Note: the PDK is modified. The flow below ran on ASAP7 with modified .lib files, in which the cells' delays, pin capacitances and power were randomly rescaled. The results are therefore not those of the original ASAP7. The other PDK files (.lef, .gds, wire RC) are unchanged.

<file path="src/rtl/pipe_hazard_ctrl.sv">
// ---------------------------------------------------------------------------
// pipe_hazard_ctrl
//
// Stall/flush controller for the 5-stage MIPS pipeline (F, D, E, M, W).
//
// The D-stage instruction stalls in two cases:
//   * it reads a register that an E or M instruction produces too late.
//     Tuse/Tnew are compared per source operand.
//   * it touches HI/LO while a mult/div is still in flight.
// The multi-cycle HI/LO busy counter is kept here.
// On a stall, PC and F/D hold, and D/E is loaded with a bubble.
// E/M is never held.
//
// Optional build macro: HAZARD_STALL_STATS_EN
//   When defined, adds two saturating 32-bit statistics outputs:
//   stall_cnt (cycles with stall=1) and md_stall_cnt (cycles stalled on HI/LO).
//
// Parameters:
//   MULT_CYCLES  busy cycles after mult/multu issues from E
//   DIV_CYCLES   busy cycles after div/divu issues from E
//   CNT_W        busy counter width; must hold max(MULT_CYCLES, DIV_CYCLES)
//
// Ports:
//   clk, reset          clock, synchronous active-high reset
//   rs_D, rt_D          source register fields of the D instruction
//   tuse_rs_D/rt_D      cycles until the operand is needed (3 = never)
//   dst_E, tnew_E       E destination (0 = none) and cycles until its result
//   dst_M, tnew_M       M destination and cycles until its result
//   md_start_E          mult/div is issuing from E this cycle
//   md_div_E            1 = div/divu, 0 = mult/multu
//   md_use_D            D instruction reads or writes HI/LO
//   stall               D-stage stall this cycle
//   pc_en, fd_en        PC and F/D register enables (= !stall)
//   de_clr              insert bubble into D/E (= stall)
//   em_en               E/M enable, always 1
//   md_busy             HI/LO operation in flight
//   stall_cnt           (optional) saturating count of stall cycles
//   md_stall_cnt        (optional) saturating count of HI/LO stall cycles
// ---------------------------------------------------------------------------
module pipe_hazard_ctrl #(
   parameter int MULT_CYCLES = 5,
   parameter int DIV_CYCLES  = 10,
   parameter int CNT_W       = 4
) (
   input  logic        clk,
   input  logic        reset,
   input  logic [4:0]  rs_D,
   input  logic [4:0]  rt_D,
   input  logic [1:0]  tuse_rs_D,
   input  logic [1:0]  tuse_rt_D,
   input  logic [4:0]  dst_E,
   input  logic [1:0]  tnew_E,
   input  logic [4:0]  dst_M,
   input  logic [1:0]  tnew_M,
   input  logic        md_start_E,
   input  logic        md_div_E,
   input  logic        md_use_D,
   output logic        stall,
   output logic        pc_en,
   output logic        fd_en,
   output logic        de_clr,
   output logic        em_en,
   output logic        md_busy
`ifdef HAZARD_STALL_STATS_EN
   ,
   output logic [31:0] stall_cnt,
   output logic [31:0] md_stall_cnt
`endif
);

   localparam logic [1:0]       TUSE_NEVER = 2'd3;
   localparam logic [CNT_W-1:0] CNT_MULT   = CNT_W'(MULT_CYCLES);
   localparam logic [CNT_W-1:0] CNT_DIV    = CNT_W'(DIV_CYCLES);
   localparam logic [CNT_W-1:0] CNT_ZERO   = '0;
   localparam logic [CNT_W-1:0] CNT_ONE    = CNT_W'(1);

   // -----------------------------------------------------------------------
   // Register hazards.
   // Both source operands use the same check, so they are packed into
   // two-entry arrays: entry 0 is rs and entry 1 is rt.
   // -----------------------------------------------------------------------
   logic [1:0][4:0] src_addr;
   logic [1:0][1:0] src_tuse;
   logic [1:0]      src_stall;

   assign src_addr = {rt_D, rs_D};
   assign src_tuse = {tuse_rt_D, tuse_rs_D};

   genvar gi;
   generate
      for (gi = 0; gi < 2; gi++) begin : g_src
         logic hit_e;
         logic hit_m;
         logic used;

         // The operand is needed sooner than the producer can supply it.
         assign hit_e = (src_addr[gi] == dst_E) && (src_tuse[gi] < tnew_E);
         assign hit_m = (src_addr[gi] == dst_M) && (src_tuse[gi] < tnew_M);

         // $0 is hard-wired to zero, so a "write" to it is never a real
         // dependency. tuse=3 already fails the compare because tnew<=2.
         // The explicit guard keeps that true even if tnew is out of range.
         assign used = (src_addr[gi] != 5'd0) && (src_tuse[gi] != TUSE_NEVER);

         assign src_stall[gi] = used && (hit_e || hit_m);
      end
   endgenerate

   // -----------------------------------------------------------------------
   // HI/LO busy counter.
   // The counter loads only from idle. A start that arrives while busy
   // cannot happen, because D is stalled. If it does happen, it is dropped
   // so the current operation keeps counting down normally.
   // -----------------------------------------------------------------------
   logic [CNT_W-1:0] cnt_reg;
   logic [CNT_W-1:0] cnt_next;
   logic             cnt_idle;

   assign cnt_idle = (cnt_reg == CNT_ZERO);

   always_comb begin
      cnt_next = cnt_reg;
      if (reset) begin
         cnt_next = CNT_ZERO;
      end else if (md_start_E && cnt_idle) begin
         cnt_next = md_div_E ? CNT_DIV : CNT_MULT;
      end else if (!cnt_idle) begin
         cnt_next = cnt_reg - CNT_ONE;
      end
   end

   always_ff @(posedge clk) begin
      cnt_reg <= cnt_next;
   end

   // -----------------------------------------------------------------------
   // Stall generation.
   // The issue cycle counts as busy, so md_busy covers 1 + N cycles.
   // During reset, every stall source is masked. This lets the front end
   // run freely, and releases any pending HI/LO stall in the reset cycle.
   // -----------------------------------------------------------------------
   logic md_busy_raw;
   logic stall_md;
   logic stall_reg_hz;
   logic stall_int;

   assign md_busy_raw  = md_start_E || !cnt_idle;
   assign stall_md     = !reset && md_use_D && md_busy_raw;
   assign stall_reg_hz = !reset && (|src_stall);
   assign stall_int    = stall_reg_hz || stall_md;

   assign stall   = stall_int;
   assign pc_en   = !stall_int;
   assign fd_en   = !stall_int;
   assign de_clr  = stall_int;
   assign em_en   = 1'b1;
   assign md_busy = !reset && md_busy_raw;

`ifdef HAZARD_STALL_STATS_EN
   // -----------------------------------------------------------------------
   // Saturating statistics counters.
   // They stop at the maximum value, so a long run cannot wrap back to a
   // misleadingly small number.
   // -----------------------------------------------------------------------
   localparam logic [31:0] STAT_MAX = 32'hFFFF_FFFF;

   logic [31:0] stall_cnt_reg;
   logic [31:0] stall_cnt_next;
   logic [31:0] md_stall_cnt_reg;
   logic [31:0] md_stall_cnt_next;

   always_comb begin
      stall_cnt_next = stall_cnt_reg;
      if (reset) begin
         stall_cnt_next = 32'd0;
      end else if (stall_int && (stall_cnt_reg != STAT_MAX)) begin
         stall_cnt_next = stall_cnt_reg + 32'd1;
      end
   end

   always_comb begin
      md_stall_cnt_next = md_stall_cnt_reg;
      if (reset) begin
         md_stall_cnt_next = 32'd0;
      end else if (stall_md && (md_stall_cnt_reg != STAT_MAX)) begin
         md_stall_cnt_next = md_stall_cnt_reg + 32'd1;
      end
   end

   always_ff @(posedge clk) begin
      stall_cnt_reg    <= stall_cnt_next;
      md_stall_cnt_reg <= md_stall_cnt_next;
   end

   assign stall_cnt    = stall_cnt_reg;
   assign md_stall_cnt = md_stall_cnt_reg;
`endif

endmodule

</file>
<file path="config.mk">
export PLATFORM = asap7
export DESIGN_NAME = pipe_hazard_ctrl
export DESIGN_NICKNAME = d
export VERILOG_FILES = /design/src/rtl/pipe_hazard_ctrl.sv
export SDC_FILE = /design/constraint.sdc
export NUM_CORES = 1
export LEC_CHECK = 0
export BC_NLDM_LIB_FILES = /design/modified/asap7sc7p5t_AO_RVT_FF_nldm_211120.lib /design/modified/asap7sc7p5t_INVBUF_RVT_FF_nldm_220122.lib /design/modified/asap7sc7p5t_OA_RVT_FF_nldm_211120.lib /design/modified/asap7sc7p5t_SIMPLE_RVT_FF_nldm_211120.lib /design/modified/asap7sc7p5t_SEQ_RVT_FF_nldm_220123.lib
export BUFFER_PORTS_ARGS = -buffer_cell BUFx4_ASAP7_75t_R
export CAP_MARGIN = 40
export CORE_ASPECT_RATIO = 1.75
export CORE_MARGIN = 1.2
export CORE_UTILIZATION = 30
export CORNER = BC
export CTS_CLUSTER_SIZE = 8
export DETAILED_ROUTE_END_ITERATION = 6
export SKIP_CTS_REPAIR_TIMING = 1
export SYNTH_ARGS = -nofsm -noshare
export SYNTH_HDL_FRONTEND = slang
export SYNTH_SLANG_ARGS = --single-unit
</file>
<file path="constraint.sdc">
# times in ps, capacitances in fF
create_clock -name clk -period 680 [get_ports clk]
set_input_delay 68 -clock clk [delete_from_list [all_inputs] [get_ports clk]]
set_output_delay 68 -clock clk [all_outputs]
set_load 5 [all_outputs]
</file>
<file path="asap7_excerpts/config.mk">
# Some lines of asap7/config.mk
# A value set with ?= is a default, which the design's own settings replace.
export DONT_USE_CELLS          = *x1p*_ASAP7* *xp*_ASAP7*
export DONT_USE_CELLS          += SDF* ICG*
export IO_PLACER_H             ?= M4
export IO_PLACER_V             ?= M5
export PLACE_DENSITY ?= 0.60
export MIN_ROUTING_LAYER       ?= M2
export MIN_CLK_ROUTING_LAYER   ?= M4
export MAX_ROUTING_LAYER       ?= M7
</file>
<file path="asap7_excerpts/tech.lef">
# Some lines of asap7/lef/asap7_tech_1x_201209.lef
LAYER M1
  TYPE ROUTING ;
  DIRECTION VERTICAL ;
  PITCH 0.036 ;
  WIDTH 0.018 ;
END M1
LAYER M2
  TYPE ROUTING ;
  DIRECTION HORIZONTAL ;
  WIDTH 0.018 ;
  PITCH 0.045 0.036 ;
END M2
LAYER M3
  TYPE ROUTING ;
  DIRECTION VERTICAL ;
  PITCH 0.036 ;
  WIDTH 0.018 ;
END M3
LAYER M4
  TYPE ROUTING ;
  DIRECTION HORIZONTAL ;
  PITCH 0.048 ;
  WIDTH 0.024 ;
END M4
LAYER M5
  TYPE ROUTING ;
  DIRECTION VERTICAL ;
  PITCH 0.048 ;
  WIDTH 0.024 ;
END M5
LAYER M6
  TYPE ROUTING ;
  DIRECTION HORIZONTAL ;
  PITCH 0.064 ;
  WIDTH 0.032 ;
END M6
LAYER M7
  TYPE ROUTING ;
  DIRECTION VERTICAL ;
  PITCH 0.064 ;
  WIDTH 0.032 ;
  TYPE ROUTING ;
  DIRECTION VERTICAL ;
END M7
# Some lines of asap7/lef/asap7sc7p5t_28_R_1x_220121a.lef
SITE asap7sc7p5t
  CLASS CORE ;
  SIZE 0.054 BY 0.270 ;
END asap7sc7p5t
</file>
<file path="asap7_excerpts/setRC.tcl">
# Some lines of asap7/setRC.tcl
# Resistance in kohm and capacitance in fF, per um of wire. Final timing uses extracted values instead.
set_layer_rc -layer M2 -resistance 4.62311E-02 -capacitance 1.84542E-01
set_layer_rc -layer M3 -resistance 3.63251E-02 -capacitance 1.53955E-01
set_layer_rc -layer M4 -resistance 2.03083E-02 -capacitance 1.89434E-01
set_layer_rc -layer M5 -resistance 1.93005E-02 -capacitance 1.71593E-01
set_layer_rc -layer M6 -resistance 1.18619E-02 -capacitance 1.76146E-01
set_layer_rc -layer M7 -resistance 1.25311E-02 -capacitance 1.47030E-01
set_wire_rc -signal -resistance 3.23151E-02 -capacitance 1.73323E-01
set_wire_rc -clock -resistance 5.13971E-02 -capacitance 1.44549E-01
</file>
<file path="asap7_excerpts/modified/cells.lib">
/* modified .lib: these are not the original PDK's values */
/* Excerpt of the modified library that the flow read. It holds, for a selection of cell families,
   the type with the most instances after synthesis of run 1. It also covers part of the worst setup
   path after layout of run 1. Delay tables are given for some arcs of that path, cut to the rows
   and columns near its slews and loads. Where several tables fit an arc's edges, the slowest sets
   its delay; tables that set no delay on this path are left out. The other tables are samples, cut
   to their first index points. All files have the units and conditions of the first. Other cells,
   attributes and tables are omitted. */
/* /design/modified/asap7sc7p5t_AO_RVT_FF_nldm_211120.lib (modified) */
library (asap7sc7p5t_AO_RVT_FF_nldm_211120) {
  delay_model : table_lookup;
  capacitive_load_unit (1,ff);
  leakage_power_unit : "1pW";
  time_unit : "1ps";
  voltage_unit : "1V";
  nom_voltage : 0.77;
  lu_table_template (delay_template_7x7_x1) {
    variable_1 : input_net_transition;
    variable_2 : total_output_net_capacitance;
  }
  cell (AO22x1_ASAP7_75t_R) {
    area : 0.13122;
    leakage_power () {
      value : 32.3449;
    }
    pin (Y) {
      direction : output;
      function : "(A1 * A2) + (B1 * B2)";
      timing () {
        related_pin : "A1";
        timing_sense : positive_unate;
        timing_type : combinational;
        cell_rise (delay_template_7x7_x1) {
          index_1 ("5, 10");
          index_2 ("0.72, 1.44, 2.88");
          values ( \
            "16.1043, 18.6795, 23.1231", \
            "17.1021, 19.674, 24.1175" \
          );
        }
      }
    }
    pin (A1) {
      direction : input;
      capacitance : 0.290585;
    }
    pin (A2) {
      direction : input;
      capacitance : 0.315765;
    }
    pin (B1) {
      direction : input;
      capacitance : 0.30764;
    }
    pin (B2) {
      direction : input;
      capacitance : 0.32629;
    }
  }
}
/* /design/modified/asap7sc7p5t_INVBUF_RVT_FF_nldm_220122.lib (modified) */
library (asap7sc7p5t_INVBUF_RVT_FF_nldm_211120) {
  lu_table_template (delay_template_7x7_x1) {
    variable_1 : input_net_transition;
    variable_2 : total_output_net_capacitance;
  }
  cell (BUFx2_ASAP7_75t_R) {
    area : 0.0729;
    leakage_power () {
      value : 30.4425;
    }
    pin (Y) {
      direction : output;
      function : "A";
    }
    pin (A) {
      direction : input;
      capacitance : 0.380848;
    }
  }
  cell (BUFx4_ASAP7_75t_R) {
    area : 0.10206;
    pin (Y) {
      direction : output;
      function : "A";
      timing () {
        related_pin : "A";
        timing_sense : positive_unate;
        timing_type : combinational;
        cell_fall (delay_template_7x7_x1) {
          index_1 ("20, 40");
          index_2 ("2.88, 5.76, 11.52");
          values ( \
            "25.357, 28.1096, 32.6381", \
            "31.9428, 34.7526, 39.3204" \
          );
        }
      }
    }
    pin (A) {
      direction : input;
      capacitance : 0.384098;
    }
  }
  cell (INVx1_ASAP7_75t_R) {
    area : 0.04374;
    leakage_power () {
      value : 13.6988;
    }
    pin (Y) {
      direction : output;
      function : "!A";
      timing () {
        related_pin : "A";
        timing_sense : negative_unate;
        timing_type : combinational;
        cell_rise (delay_template_7x7_x1) {
          index_1 ("5, 10");
          index_2 ("0.72, 1.44, 2.88");
          values ( \
            "7.10432, 9.80565, 15.0953", \
            "9.12604, 12.1059, 17.3717" \
          );
        }
      }
    }
    pin (A) {
      direction : input;
      capacitance : 0.485438;
    }
  }
}
/* /design/modified/asap7sc7p5t_OA_RVT_FF_nldm_211120.lib (modified) */
library (asap7sc7p5t_OA_RVT_FF_nldm_211120) {
  lu_table_template (delay_template_7x7_x1) {
    variable_1 : input_net_transition;
    variable_2 : total_output_net_capacitance;
  }
  cell (OA211x2_ASAP7_75t_R) {
    area : 0.11664;
    pin (Y) {
      direction : output;
      function : "(A1 * B * C) + (A2 * B * C)";
      timing () {
        related_pin : "A1";
        timing_sense : positive_unate;
        timing_type : combinational;
        cell_rise (delay_template_7x7_x1) {
          index_1 ("5, 10, 20, 40");
          index_2 ("1.44, 2.88, 5.76");
          values ( \
            "32.7167, 37.5915, 45.6428", \
            "35.116, 39.8291, 47.9191", \
            "39.7354, 44.5629, 52.6225", \
            "47.3224, 52.2169, 60.3725" \
          );
        }
      }
    }
    pin (A1) {
      direction : input;
      capacitance : 0.492461;
    }
    pin (A2) {
      direction : input;
      capacitance : 0.519081;
    }
    pin (B) {
      direction : input;
      capacitance : 0.397685;
    }
    pin (C) {
      direction : input;
      capacitance : 0.407008;
    }
  }
  cell (OA21x2_ASAP7_75t_R) {
    area : 0.10206;
    leakage_power () {
      value : 71.0358;
    }
    pin (Y) {
      direction : output;
      function : "(A1 * B) + (A2 * B)";
    }
    pin (A1) {
      direction : input;
      capacitance : 0.562705;
    }
    pin (A2) {
      direction : input;
      capacitance : 0.590126;
    }
    pin (B) {
      direction : input;
      capacitance : 0.579052;
    }
  }
}
/* /design/modified/asap7sc7p5t_SIMPLE_RVT_FF_nldm_211120.lib (modified) */
library (asap7sc7p5t_SIMPLE_RVT_FF_nldm_250407) {
  lu_table_template (delay_template_7x7) {
    variable_1 : input_net_transition;
    variable_2 : total_output_net_capacitance;
  }
  power_lut_template (power_template_7x7) {
    variable_1 : input_transition_time;
    variable_2 : total_output_net_capacitance;
  }
  cell (AND2x2_ASAP7_75t_R) {
    area : 0.08748;
    cell_leakage_power : 36.5558;
    leakage_power () {
      value : 36.5558;
    }
    pin (Y) {
      direction : output;
      function : "(A * B)";
      internal_power () {
        related_pin : "B";
        rise_power (power_template_7x7) {
          index_1 ("5, 10, 20");
          index_2 ("1.44, 2.88, 5.76");
          values ( \
            "0.900859, 0.930942, 0.959898", \
            "0.887238, 0.913533, 0.945418", \
            "0.870095, 0.886359, 0.920512" \
          );
        }
      }
    }
    pin (A) {
      direction : input;
      capacitance : 0.395869;
    }
    pin (B) {
      direction : input;
      capacitance : 0.403908;
    }
  }
  cell (AND3x1_ASAP7_75t_R) {
    area : 0.08748;
    pin (Y) {
      direction : output;
      function : "(A * B * C)";
      timing () {
        related_pin : "C";
        timing_sense : positive_unate;
        timing_type : combinational;
        cell_rise (delay_template_7x7) {
          index_1 ("10, 20");
          index_2 ("0.72, 1.44");
          values ( \
            "29.0205, 33.259", \
            "30.9742, 35.2269" \
          );
        }
      }
    }
    pin (A) {
      direction : input;
      capacitance : 0.457325;
    }
    pin (B) {
      direction : input;
      capacitance : 0.428713;
    }
    pin (C) {
      direction : input;
      capacitance : 0.451792;
    }
  }
  cell (MAJx2_ASAP7_75t_R) {
    area : 0.13122;
    cell_leakage_power : 51.6294;
    leakage_power () {
      value : 51.6294;
    }
    pin (Y) {
      direction : output;
      function : "(A * B) + (A * C) + (B * C)";
      timing () {
        related_pin : "A";
        timing_sense : positive_unate;
        timing_type : combinational;
        cell_rise (delay_template_7x7) {
          index_1 ("5, 10");
          index_2 ("1.44, 2.88");
          values ( \
            "17.918, 20.6902", \
            "19.4753, 22.2432" \
          );
        }
      }
    }
    pin (A) {
      direction : input;
      capacitance : 0.468663;
    }
    pin (B) {
      direction : input;
      capacitance : 0.887997;
    }
    pin (C) {
      direction : input;
      capacitance : 0.764713;
    }
  }
  cell (NAND3x1_ASAP7_75t_R) {
    area : 0.16038;
    cell_leakage_power : 68.7727;
    leakage_power () {
      value : 68.7727;
    }
    pin (Y) {
      direction : output;
      function : "(!A) + (!B) + (!C)";
      timing () {
        related_pin : "A";
        timing_sense : negative_unate;
        timing_type : combinational;
        cell_rise (delay_template_7x7) {
          index_1 ("5, 10, 20");
          index_2 ("0.72, 1.44");
          values ( \
            "9.62497, 12.5371", \
            "11.7841, 14.6263", \
            "15.1091, 18.7203" \
          );
        }
      }
    }
    pin (A) {
      direction : input;
      capacitance : 1.0513;
    }
    pin (B) {
      direction : input;
      capacitance : 1.02265;
    }
    pin (C) {
      direction : input;
      capacitance : 0.986723;
    }
  }
  cell (NOR2x1_ASAP7_75t_R) {
    area : 0.08748;
    cell_leakage_power : 24.3126;
    leakage_power () {
      value : 24.3126;
    }
    pin (Y) {
      direction : output;
      function : "(!A * !B)";
    }
    pin (A) {
      direction : input;
      capacitance : 1.08944;
    }
    pin (B) {
      direction : input;
      capacitance : 1.10419;
    }
  }
  cell (NOR3x1_ASAP7_75t_R) {
    area : 0.16038;
    pin (Y) {
      direction : output;
      function : "(!A * !B * !C)";
      timing () {
        related_pin : "B";
        timing_sense : negative_unate;
        timing_type : combinational;
        cell_fall (delay_template_7x7) {
          index_1 ("20, 40");
          index_2 ("0.72, 1.44, 2.88");
          values ( \
            "23.334, 27.3863, 34.3489", \
            "29.9779, 35.138, 44.1828" \
          );
        }
      }
    }
    pin (A) {
      direction : input;
      capacitance : 1.43523;
    }
    pin (B) {
      direction : input;
      capacitance : 1.39649;
    }
    pin (C) {
      direction : input;
      capacitance : 1.3572;
    }
  }
  cell (OR5x1_ASAP7_75t_R) {
    area : 0.11664;
    cell_leakage_power : 26.0158;
    leakage_power () {
      value : 26.0158;
    }
    pin (Y) {
      direction : output;
      function : "(A) + (B) + (C) + (D) + (E)";
      timing () {
        related_pin : "A";
        timing_sense : positive_unate;
        timing_type : combinational;
        cell_rise (delay_template_7x7) {
          index_1 ("5, 10");
          index_2 ("0.72, 1.44");
          values ( \
            "20.9301, 24.6695", \
            "23.5822, 27.3212" \
          );
        }
      }
    }
    pin (A) {
      direction : input;
      capacitance : 0.516279;
    }
    pin (B) {
      direction : input;
      capacitance : 0.475455;
    }
    pin (C) {
      direction : input;
      capacitance : 0.473631;
    }
    pin (D) {
      direction : input;
      capacitance : 0.474001;
    }
    pin (E) {
      direction : input;
      capacitance : 0.511101;
    }
  }
  cell (TIEHIx1_ASAP7_75t_R) {
    area : 0.04374;
    cell_leakage_power : 0.614041;
    leakage_power () {
      value : 0.614041;
    }
    pin (H) {
      direction : output;
      function : "1";
    }
  }
  cell (XNOR2x1_ASAP7_75t_R) {
    area : 0.17496;
    pin (Y) {
      direction : output;
      function : "(A * B) + (!A * !B)";
      timing () {
        related_pin : "B";
        timing_sense : positive_unate;
        timing_type : combinational;
        when : "A";
        cell_rise (delay_template_7x7) {
          index_1 ("5, 10, 20, 40");
          index_2 ("0.72, 1.44");
          values ( \
            "17.4731, 19.2372", \
            "18.6019, 20.3607", \
            "20.7028, 22.4802", \
            "23.814, 25.6254" \
          );
        }
      }
    }
    pin (A) {
      direction : input;
      capacitance : 1.46266;
    }
    pin (B) {
      direction : input;
      capacitance : 1.47834;
    }
  }
  cell (XNOR2x2_ASAP7_75t_R) {
    area : 0.16038;
    cell_leakage_power : 100.337;
    leakage_power () {
      value : 100.337;
    }
    pin (Y) {
      direction : output;
      function : "(A * B) + (!A * !B)";
      internal_power () {
        related_pin : "B";
        rise_power (power_template_7x7) {
          index_1 ("5, 10");
          index_2 ("1.44, 2.88, 5.76");
          values ( \
            "1.79376, 1.82207, 1.8461", \
            "1.77663, 1.80324, 1.82874" \
          );
        }
      }
    }
    pin (A) {
      direction : input;
      capacitance : 0.941549;
    }
    pin (B) {
      direction : input;
      capacitance : 0.882476;
    }
  }
}
/* /design/modified/asap7sc7p5t_SEQ_RVT_FF_nldm_220123.lib (modified) */
library (asap7sc7p5t_SEQ_RVT_FF_nldm_220123) {
  lu_table_template (delay_template_7x7) {
    variable_1 : input_net_transition;
    variable_2 : total_output_net_capacitance;
  }
  power_lut_template (passive_power_template_7x1) {
    variable_1 : input_transition_time;
  }
  cell (DFFHQNx1_ASAP7_75t_R) {
    area : 0.2916;
    leakage_power () {
      value : 78.363;
    }
    pin (QN) {
      direction : output;
      function : "IQN";
      timing () {
        related_pin : "CLK";
        timing_sense : non_unate;
        timing_type : rising_edge;
        cell_rise (delay_template_7x7) {
          index_1 ("5, 10, 20");
          index_2 ("0.72, 1.44, 2.88");
          values ( \
            "50.6324, 55.6293, 63.7993", \
            "52.9917, 57.929, 66.1083", \
            "56.8376, 61.8375, 70.006" \
          );
        }
      }
    }
    pin (CLK) {
      direction : input;
      capacitance : 0.490689;
      internal_power () {
        when : "(!D * !QN)";
        fall_power (passive_power_template_7x1) {
          index_1 ("5, 10");
          values ( \
            "0.854027, 0.847134" \
          );
        }
      }
    }
    pin (D) {
      direction : input;
      capacitance : 0.584069;
    }
    ff (IQN,IQNN) {
      clocked_on : "CLK";
      next_state : "!D";
    }
  }
}
</file>
The following results are with the modified .lib, not the original.
======== Word-level counts from Yosys, hierarchy flattened ========
Index checks and enable logic that the tools add are counted.
cells by class
  add/sub/neg operators ................... 1
  multiply operators ...................... 0
  div/mod/pow operators ................... 0
  magnitude comparators ................... 4
  equality and inequality tests ........... 7
  shift operators ......................... 0
  mux-type cells .......................... 3
  bitwise operators ....................... 0
  reduce and logical (&&, ||, !) cells .... 24
operator list
  kind                                                                count
  5-bit == test                                                       4
  1-bit logical AND                                                   13
  4-bit two-way mux                                                   3
  5-bit nonzero test                                                  2
  2-bit less-than comparator                                          4
  4-bit zero test                                                     1
  1-bit logical OR                                                    4
  2-bit != test, second input constant                                2
  4-bit by 1-bit subtractor with 4-bit output, second input constant  1
  1-bit zero test                                                     3
  2-bit by 1-bit != test with 1-bit output, second input constant     1
  2-bit OR reduction                                                  1
storage, ports and cells
  register bits ........................... 4
  latch bits .............................. 0
  bits in writable memories ............... 0
  memory bits (read-only) ................. 0
  output and inout port bits .............. 6
  word-level logic and storage cells ...... 40
  memories ................................ 0

======== Depth between registers and ports, before layout ========
Gate-level depths: netlist of run 1.
  depth in word-level cells ............... 8
  depth in mapped cells ................... 7
  gate-level depth less buffers ........... 6

======== Least setup slack after synthesis of run 1 ========
OpenSTA, ideal clock, no wires.
  path type ............................... input-to-output
  from .................................... in rt_D[0]
  to ...................................... out pc_en
  data arrival time ....................... 289.0 ps
  required time ........................... 612.0 ps
  path slack .............................. 323.0 ps
  cell stages on the path ................. 7
  cell sequence ........................... XNOR2x1 OA21x2 AND3x1 AND4x1 OA211x2 NOR3x1 BUFx2
between the ends
  cells in the longest elaborated chain, start to end .. 8
  elaborated cells on any way between the ends .. 12
  those cells by class .................... eq/ne (2); reduce/logical (10)
RTL lines
  item                                         RTL line  source
  start: declaration                           48        input logic [4:0] rt_D,
  5-bit == test, on equally long branches      97, 98
  1-bit logical AND, on equally long branches  97, 98
  1-bit logical OR                             105       assign src_stall[gi] = used && (hit_e || hit_m);
  1-bit logical AND (*)                        105
  2-bit OR reduction (*)                       149       assign stall_reg_hz = !reset && (|src_stall);
  1-bit logical AND (*)                        149
  1-bit logical OR (*)                         150       assign stall_int = stall_reg_hz || stall_md;
  1-bit zero test (*)                          -
  end: declaration                             59        output logic pc_en,
Mark *: on every way between the ends. The rest lies on a longest branch, timed or not.

======== Worst setup path in the final report of run 1 ========
  from .................................... in rt_D[0]
  to ...................................... out pc_en
between the ends
  cells in the longest elaborated chain, start to end .. 8
  elaborated cells on any way between the ends .. 12
  those cells by class .................... eq/ne (2); reduce/logical (10)
RTL lines
  item                                         RTL line  source
  5-bit == test, on equally long branches      97, 98
  1-bit logical AND, on equally long branches  97, 98
  1-bit logical OR                             105
  1-bit logical AND (*)                        105
  2-bit OR reduction (*)                       149
  1-bit logical AND (*)                        149
  1-bit logical OR (*)                         150
  1-bit zero test (*)                          153       assign pc_en = !stall_int;
Marked as above.

======== The excerpt's cells in the synthesized netlist of run 1 ========
instances and area
  cell type        count  total area (um^2)
  XNOR2x2          19     3.047
  AND2x2           7      0.612
  OA21x2           5      0.510
  DFFHQNx1         4      1.166
  AND3x1           4      0.350
  BUFx2            4      0.292
  INVx1            4      0.175
  AO22x1           3      0.394
  NOR2x1           3      0.262
  XNOR2x1          2      0.350
  MAJx2            2      0.262
  OR5x1            2      0.233
  NAND3x1          1      0.160
  NOR3x1           1      0.160
  OA211x2          1      0.117
  TIEHIx1          1      0.044
  other types (6)  10     1.108
  total            73     9.244

======== Slew, load and delay along the final worst setup path of run 1 ========
Loads are pin plus wire capacitance. Wire resistance can move a delay away from a plain table lookup.
start of the path
  path type ............................... input-to-output
  input arrival ........................... 68.0 ps
arc by arc
  cell type  arc      edges         input wire delay (ps)  slew at the input (ps)  fanout  load (fF)  cell delay (ps)  arrival at the output (ps)
  BUFx4      A -> Y   rise -> rise  0.0                    0.1                     3       3.37       17.8             85.8
  XNOR2x1    B -> Y   rise -> rise  0.2                    11.1                    1       0.64       18.6             104.7
  OA21x2     B -> Y   rise -> rise  0.0                    12.8                    1       1.19       29.0             133.7
  AND3x1     C -> Y   rise -> rise  0.1                    13.3                    1       0.72       29.6             163.5
  AND4x1     A -> Y   rise -> rise  0.1                    14.6                    1       0.54       33.7             197.3
  OA211x2    A1 -> Y  rise -> rise  0.0                    14.9                    2       2.08       39.5             236.8
  NOR3x1     B -> Y   rise -> fall  0.1                    20.5                    2       0.89       24.5             261.4
  BUFx4      A -> Y   fall -> fall  0.0                    27.3                    1       5.18       29.7             291.2
at the end point
  data arrival time ....................... 291.7 ps
  required time ........................... 612.0 ps
  path slack .............................. 320.3 ps

The following results are with the modified .lib, not the original.
==> results of run 1 <==
==> cells by family (layout without fill, tap and decap cells) <==
family / Yosys count / in the layout / synth area share
other cells: 1 / 1 / 0.00473
compound gates: 12 / 12 / 0.148
xor+xnor: 22 / 22 / 0.385
simple gates: 23 / 23 / 0.251
buf+inv: 9 / 45 / 0.0568
fa+ha+maj: 2 / 2 / 0.0284
flops: 4 / 4 / 0.126
==> cells in the final DEF (no fill, tap or decap) <==
master / n
AND2x2: 7
XNOR2x2: 19
AO22x1: 3
INVx1: 4
TIEHIx1: 1
AND3x1: 4
NOR3x1: 1
NAND3x1: 1
DFFHQNx1: 4
INVx2: 1
NOR2x1: 3
OA211x2: 1
OR3x2: 1
XNOR2x1: 2
AND4x1: 2
XOR2x2: 1
BUFx2: 3
OR5x1: 2
MAJx2: 2
BUFx4: 37
OA21x2: 5
AND5x1: 2
AOI21x1: 3
==> power by group <==
group | switching (W) | internal (W) | leakage, nW
registers | 0.00000223 | 0.0000178 | 0.335
clock network | 0.00000302 | 0.0000103 | 0.0457
logic | 0.0000181 | 0.0000491 | 4.53
==> per-layer routing <==
metal,vias up,share of wire,wire [um]
M1,318,-,-
M2,376,0.28,65
M3,44,0.53,123
M4,17,0.087,20
M5,0,0.095,22
M6,0,0,0
M7,-,0,0
==> layout make-up <==
cell class,instances,area (sq um)
fillers,159,14.3
multi-input cells,59,7.51
repair buffers,37,3.78
well taps,52,1.52
flip-flops and latches,4,1.17
inverters,5,0.233
clock buffers,3,0.219
tie cells,1,0.0437
==> metrics by stage <==
step	utilization	instances
5_1_grt	0.502	161
4_1_cts	0.502	161
3_5_place_dp	0.494	158
6_report	0.502	161
2_1_floorplan	-	73
3_3_place_gp	0.494	158
==> critical path: stages <==
cell and delay [ps]:
BUFx4 18, XNOR2x1 19, OA21x2 29, AND3x1 30, AND4x1 34, OA211x2 39, NOR3x1 24, BUFx4 30
==> cells in the mapped netlist <==
cell and instances:
XNOR2x2 19, AND2x2 7, OA21x2 5, AND3x1 4, BUFx2 4, DFFHQNx1 4
INVx1 4, AO22x1 3, AOI21x1 3, NOR2x1 3, AND4x1 2, AND5x1 2
MAJx2 2, OR5x1 2, XNOR2x1 2, INVx2 1, NAND3x1 1, NOR3x1 1
OA211x2 1, OR3x2 1, TIEHIx1 1, XOR2x2 1
==> path summary, 6_finish.rpt <==
path                           start                 endpoint  slack, ps  cells after the start
min                            reset  cnt_reg[3]$_SDFFE_PP0P_         63                      2
min reg2reg  cnt_reg[0]$_SDFFE_PP0P_  cnt_reg[0]$_SDFFE_PP0P_         77                      1
max reg2reg  cnt_reg[1]$_SDFFE_PP0P_  cnt_reg[2]$_SDFFE_PP0P_        454                      5
max                          rt_D[0]                    pc_en        320                      8
==> results.json, run 1 <==
{
  "cts_inserted_buffers": 3,
  "area_delta_synth_final_pct": 56.5,
  "fin_area_sq_um": 14.5,
  "synth_cells": 73,
  "worst_ep_required_time_ps": 612,
  "drt-wirelength-per-cell_um": 1.43,
  "cp.arrival_ps": 292,
  "die_area_sq_um": 64.3,
  "crit_path_end_kind": "primary output",
  "status": "completed",
  "layout_min_cycle_time_ps": 360,
  "clockBufferDepth": 2,
  "whs_ps": 63.4,
  "hp-class": "in -> reg",
  "fp.dieH_um": 9.74,
  "grt_pass1_wl_um": 367,
  "drtIter0Drc": 4,
  "wirelength_um": 231,
  "synth-seq-cells": 4,
  "drtPass1Iterations": 2,
  "yosysTopAreaCell": "XNOR2x2",
  "peakVddDrop_mv": 1.72,
  "yosys-top-cells-area": "XNOR2x2 33%, DFFHQNx1 13%, AND2x2 6.6%",
  "cap_violations": 0,
  "grtUsagem3": 0.101,
  "crit_type": "in -> out",
  "nets": 144,
  "core_area_sq_um": 28.8,
  "gr-usage-m2": 0.0680,
  "grt_start_max_net_pins": 7,
  "io_buffers": 37,
  "rsz0062_at_grt": "false",
  "fmax_mhz": 2780,
  "antenna_cells": 0,
  "hold_viol_final": 0,
  "gp_congestion": 0.467,
  "period_share": 0.529,
  "synth_top_area_frac": 0.330,
  "start_util": 0.321,
  "overflow": 0,
  "cts.sinks": 4,
  "drive_above_1_share": 0.706,
  "synth_area_per_cell_sq_um": 0.127,
  "via_per_inst": 4.69,
  "antenna_left": 0,
  "finalSetupViolations": 0,
  "skew_ps": 0.833,
  "total_power_w": 0.000101,
  "clk_pin_slew_worst_paths_ps": 8,
  "yosysUniqueCellTypes": 22,
  "hpwl_um": 225,
  "tightest_slew_ps": 35.5,
  "largest_reg_flops": 4,
  "top_usage_layer": "M3",
  "track_usage": 0.0469,
  "relSlewSlack": 0.889,
  "yosys_warnings": 1,
  "rows": 26,
  "synth_area_sq_um": 9.24,
  "fin_ws_ps": 320,
  "synth-seq-area-share": 0.126,
  "slew_violations": 0,
  "grt_pass1_vias": 853,
  "power.density_nw_per_um2": 6950,
  "use_m4": 0.0241,
  "cts_tree": "done",
  "ioPinCount": 39,
  "dpl_cell_area_sq_um": 14.2,
  "finalSetupTns_ps": 0,
  "die_w_um": 6.60,
  "critPathMaxFanout": 3,
  "drc": 0,
  "root_buffer": "BUFx2",
  "clk_latency_ps": 25,
  "p_leak_nw": 4.91,
  "cts_max_level": 1,
  "synth_fp_nets": 106,
  "start_kind": "input pin",
  "pre_cts_ws_ps": 319,
  "via_count": 755
}
Power figures use the tool's default switching activity.
==> run 2, diff against run 1 <==
clock period = 354 ps   (was 680 ps; I/O delays follow)
The following results are with the modified .lib, not the original.
==> results.json, run 2 (synthesized netlist as in run 1, its figures left out) <==
{
  "period_share": 0.862,
  "wirelength_um": 229,
  "drt-wirelength-per-cell_um": 1.42,
  "finalSetupViolations": 0,
  "cp.arrival_ps": 270,
  "power.density_nw_per_um2": 13400,
  "tightest_slew_ps": 35.8,
  "antenna_left": 0,
  "fmax_mhz": 3280,
  "rsz0062_at_grt": "false",
  "num-fill-cells": 163,
  "multi_input_area_sq_um": 7.51,
  "drive_above_1_share": 0.706,
  "antenna_cells": 0,
  "critPathMaxFanout": 4,
  "worst_ep_required_time_ps": 319,
  "status": "completed",
  "grt_pass1_wl_um": 366,
  "hp-class": "in -> reg",
  "skew_ps": 1.02,
  "track_usage": 0.0465,
  "layout_min_cycle_time_ps": 305,
  "via_count": 748,
  "via_per_inst": 4.65,
  "largest_reg_flops": 4,
  "drc": 0,
  "cap_violations": 0,
  "start_kind": "register",
  "finalSetupTns_ps": 0,
  "layout.cells.non_filler": 161,
  "hold_viol_final": 0,
  "nets": 144,
  "crit_top_cell": "AND2x2",
  "die_area_sq_um": 64.3,
  "start_util": 0.321,
  "grt_start_max_net_pins": 7,
  "drtPass1Iterations": 2,
  "fp.dieH_um": 9.74,
  "ioPinCount": 39,
  "slowest_stage": "DFFHQNx1",
  "clockBufferDepth": 2,
  "cts_max_level": 1,
  "die_w_um": 6.60,
  "placedCellCount": 158,
  "p_leak_nw": 4.91,
  "worstPathCellList": "AND3x1, AND2x2, AOI21x1, AND2x2, OR3x2, BUFx4",
  "clk_latency_ps": 26,
  "cts.sinks": 4,
  "grt_pass1_vias": 872,
  "cts_inserted_buffers": 3,
  "slew_violations": 0,
  "peakVddDrop_mv": 3.23,
  "crit_path_end_kind": "primary output",
  "cts_tree": "done",
  "register_area_sq_um": 1.17,
  "core_area_sq_um": 28.8,
  "rows": 26,
  "area_delta_synth_final_pct": 56.5,
  "drtIter0Drc": 2,
  "hpwl_um": 222,
  "gp_congestion": 0.475,
  "clk_pin_slew_worst_paths_ps": 8,
  "io_buffers": 37,
  "final_common_cell": "BUFx4",
  "slowest_delay_ps": 60,
  "overflow": 0,
  "crit_type": "reg -> out",
  "root_buffer": "BUFx2",
  "final_cell_mix": "37 x BUFx4, 19 x XNOR2x2, 7 x AND2x2, 5 x OA21x2",
  "relSlewSlack": 0.888
}
## run 2: report_power, final
group          internal (W)  total (W)  switching [W]
clock network     0.0000197  0.0000257     0.00000604
registers         0.0000342  0.0000385     0.00000432
logic             0.0000944   0.000129      0.0000348
total              0.000148   0.000193      0.0000452
## run 2: routing by layer
layer / wire (um) / vias up / part of all wire / GRT usage
M7: 0 / - / 0 / 0
M6: 0 / 0 / 0 / 0
M5: 21 / 0 / 0.092 / 0.0325
M4: 22 / 17 / 0.096 / 0.0281
M3: 121 / 46 / 0.53 / 0.101
M2: 63 / 368 / 0.28 / 0.0640
M1: - / 317 / - / -
## run 2: critical path: cells and delay by family (launching register included)
family | cells | cell delay (ps)
DFF | 1 | 60
AOI/OAI and AO/OA | 1 | 10
buffers and inverters | 1 | 25
and+or+nand+nor | 4 | 148
## run 2: final timing paths
check / start / end / slack [ps] / cells past startpoint
worst max-delay path: cnt_reg[1]$_SDFFE_PP0P_ / de_clr / 49 / 6
worst min-delay path: reset / cnt_reg[3]$_SDFFE_PP0P_ / 30 / 2
worst max register to register: cnt_reg[1]$_SDFFE_PP0P_ / cnt_reg[2]$_SDFFE_PP0P_ / 128 / 5
worst min register to register: cnt_reg[0]$_SDFFE_PP0P_ / cnt_reg[0]$_SDFFE_PP0P_ / 78 / 1
## run 2: through the flow
step / util / cell area (sq um) / hold WS (ps) / power (W) / setup slack, ps
2_1_floorplan: - / 9.24 / 56.4 / 0.000131 / 53.4
3_3_place_gp: 0.494 / 14.2 / 58.6 / 0.000168 / 59.2
3_5_place_dp: 0.494 / 14.2 / 58.8 / 0.000169 / 58.2
4_1_cts: 0.502 / 14.5 / 29.9 / 0.000195 / 46.7
5_1_grt: 0.502 / 14.5 / 29.7 / 0.000201 / 36.7
6_report: 0.502 / 14.5 / 29.9 / 0.000193 / 48.7
## run 2: final cells by class
class	instances	area share
tap	52	0.105
tie	1	0.00302
timing repair buffer	37	0.261
inverter	5	0.0161
clock buffer	3	0.0151
multi-input combinational	59	0.519
sequential	4	0.0806
==> run 3, diff against run 2 <==
PLACE_DENSITY = 0.59   (was default)
The following results are with the modified .lib, not the original.
==> results.json, run 3 (synthesized netlist as in run 1, its figures left out) <==
{
  "status": "completed",
  "start_util": 0.321,
  "gp_congestion": 0.489,
  "drtPass1Iterations": 2,
  "drc": 0,
  "clockBufferDepth": 2,
  "crit_type": "reg -> out",
  "finalSetupViolations": 0,
  "tightest_slew_ps": 37.3,
  "rows": 26,
  "finalSetupTns_ps": 0,
  "ioPinCount": 39,
  "cts.sinks": 4,
  "pre_cts_ws_ps": 61.4,
  "io_buffers": 37,
  "grt_pass1_wl_um": 387,
  "final_common_cell": "BUFx4",
  "drive_above_1_share": 0.706,
  "crit_path_end_kind": "primary output",
  "wirelength_um": 237,
  "cts_inserted_buffers": 3,
  "fin_ws_ps": 47.5,
  "antenna_left": 0,
  "hp-class": "in -> reg",
  "root_buffer": "BUFx2",
  "cap_violations": 0,
  "area_delta_synth_final_pct": 56.5,
  "via_per_inst": 4.70,
  "num-fill-cells": 186,
  "clk_latency_ps": 26,
  "drt-wirelength-per-cell_um": 1.47,
  "grt_start_max_net_pins": 7,
  "largest_reg_flops": 4,
  "skew_ps": 1.12,
  "fp.dieH_um": 9.74,
  "nets": 144,
  "critPathMaxFanout": 4,
  "period_share": 0.866,
  "slew_violations": 0,
  "peakVddDrop_mv": 3.46,
  "antenna_cells": 0,
  "overflow": 0,
  "drtIter0Drc": 12,
  "worst_ep_required_time_ps": 319,
  "grt_pass1_vias": 883,
  "fmax_mhz": 3260,
  "cp.arrival_ps": 271,
  "die_w_um": 6.60,
  "core_area_sq_um": 28.8,
  "hpwl_um": 228,
  "via_count": 756,
  "cts_max_level": 1,
  "start_kind": "register",
  "power.density_nw_per_um2": 13400,
  "hold_viol_final": 0,
  "track_usage": 0.0491,
  "clk_pin_slew_worst_paths_ps": 8,
  "p_leak_nw": 4.91,
  "die_area_sq_um": 64.3,
  "layout_min_cycle_time_ps": 307,
  "final_cell_mix": "37 x BUFx4, 19 x XNOR2x2, 7 x AND2x2, 5 x OA21x2",
  "relSlewSlack": 0.883,
  "cts_tree": "done",
  "rsz0062_at_grt": "false"
}
## run 3: path summary, 6_finish.rpt
path	start	endpoint	slack (ps)	cells past startpoint
min	reset	cnt_reg[3]$_SDFFE_PP0P_	29	2
max	cnt_reg[0]$_SDFFE_PP0P_	de_clr	47	6
min reg2reg	cnt_reg[0]$_SDFFE_PP0P_	cnt_reg[0]$_SDFFE_PP0P_	79	1
max reg2reg	cnt_reg[1]$_SDFFE_PP0P_	cnt_reg[2]$_SDFFE_PP0P_	125	5
## run 3: routing by layer
layer,share of wire,wire (um),global-route usage,up-vias
M6,0,0,0,0
M1,-,-,-,319
M3,0.52,124,0.108,54
M2,0.29,69,0.0728,365
M5,0.080,19,0.0294,0
M7,0,0,0,-
M4,0.10,24,0.0268,18
## run 3: per-stage QoR
step | util | cells | hold WS [ps] | total power [W] | instance area (sq um)
CTS | 0.502 | 161 | 29.5 | 0.000195 | 14.5
floorplan | - | 73 | 56.4 | 0.000131 | 9.24
global placement | 0.494 | 158 | 58.6 | 0.000168 | 14.2
detailed placement | 0.494 | 158 | 59.1 | 0.000169 | 14.2
finish | 0.502 | 161 | 29.5 | 0.000194 | 14.5
global route | 0.502 | 161 | 29.6 | 0.000200 | 14.5
## run 3: critical path, cell delays in order, from the launching register on
cell      delay, ps
DFFHQNx1         64
AND3x1           39
AND2x2           37
AOI21x1           9
AND2x2           28
OR3x2            42
BUFx4            25
## run 3: layout make-up
| class | instances | area, sq um | area share |
|---|---|---|---|
| Clock buffer | 3 | 0.219 | 0.0151 |
| Inverter | 5 | 0.233 | 0.0161 |
| Multi-Input combinational cell | 59 | 7.51 | 0.519 |
| Sequential cell | 4 | 1.17 | 0.0806 |
| Tap cell | 52 | 1.52 | 0.105 |
| Tie cell | 1 | 0.0437 | 0.00302 |
| Timing Repair Buffer | 37 | 3.78 | 0.261 |
## run 3: power by group
part           internal, W  leakage [nW]  switching, W  total [W]
combinational    0.0000944          4.53     0.0000349   0.000129
sequential       0.0000342         0.335    0.00000446  0.0000386
clock            0.0000197        0.0457    0.00000642  0.0000262
total             0.000148          4.91     0.0000457   0.000194
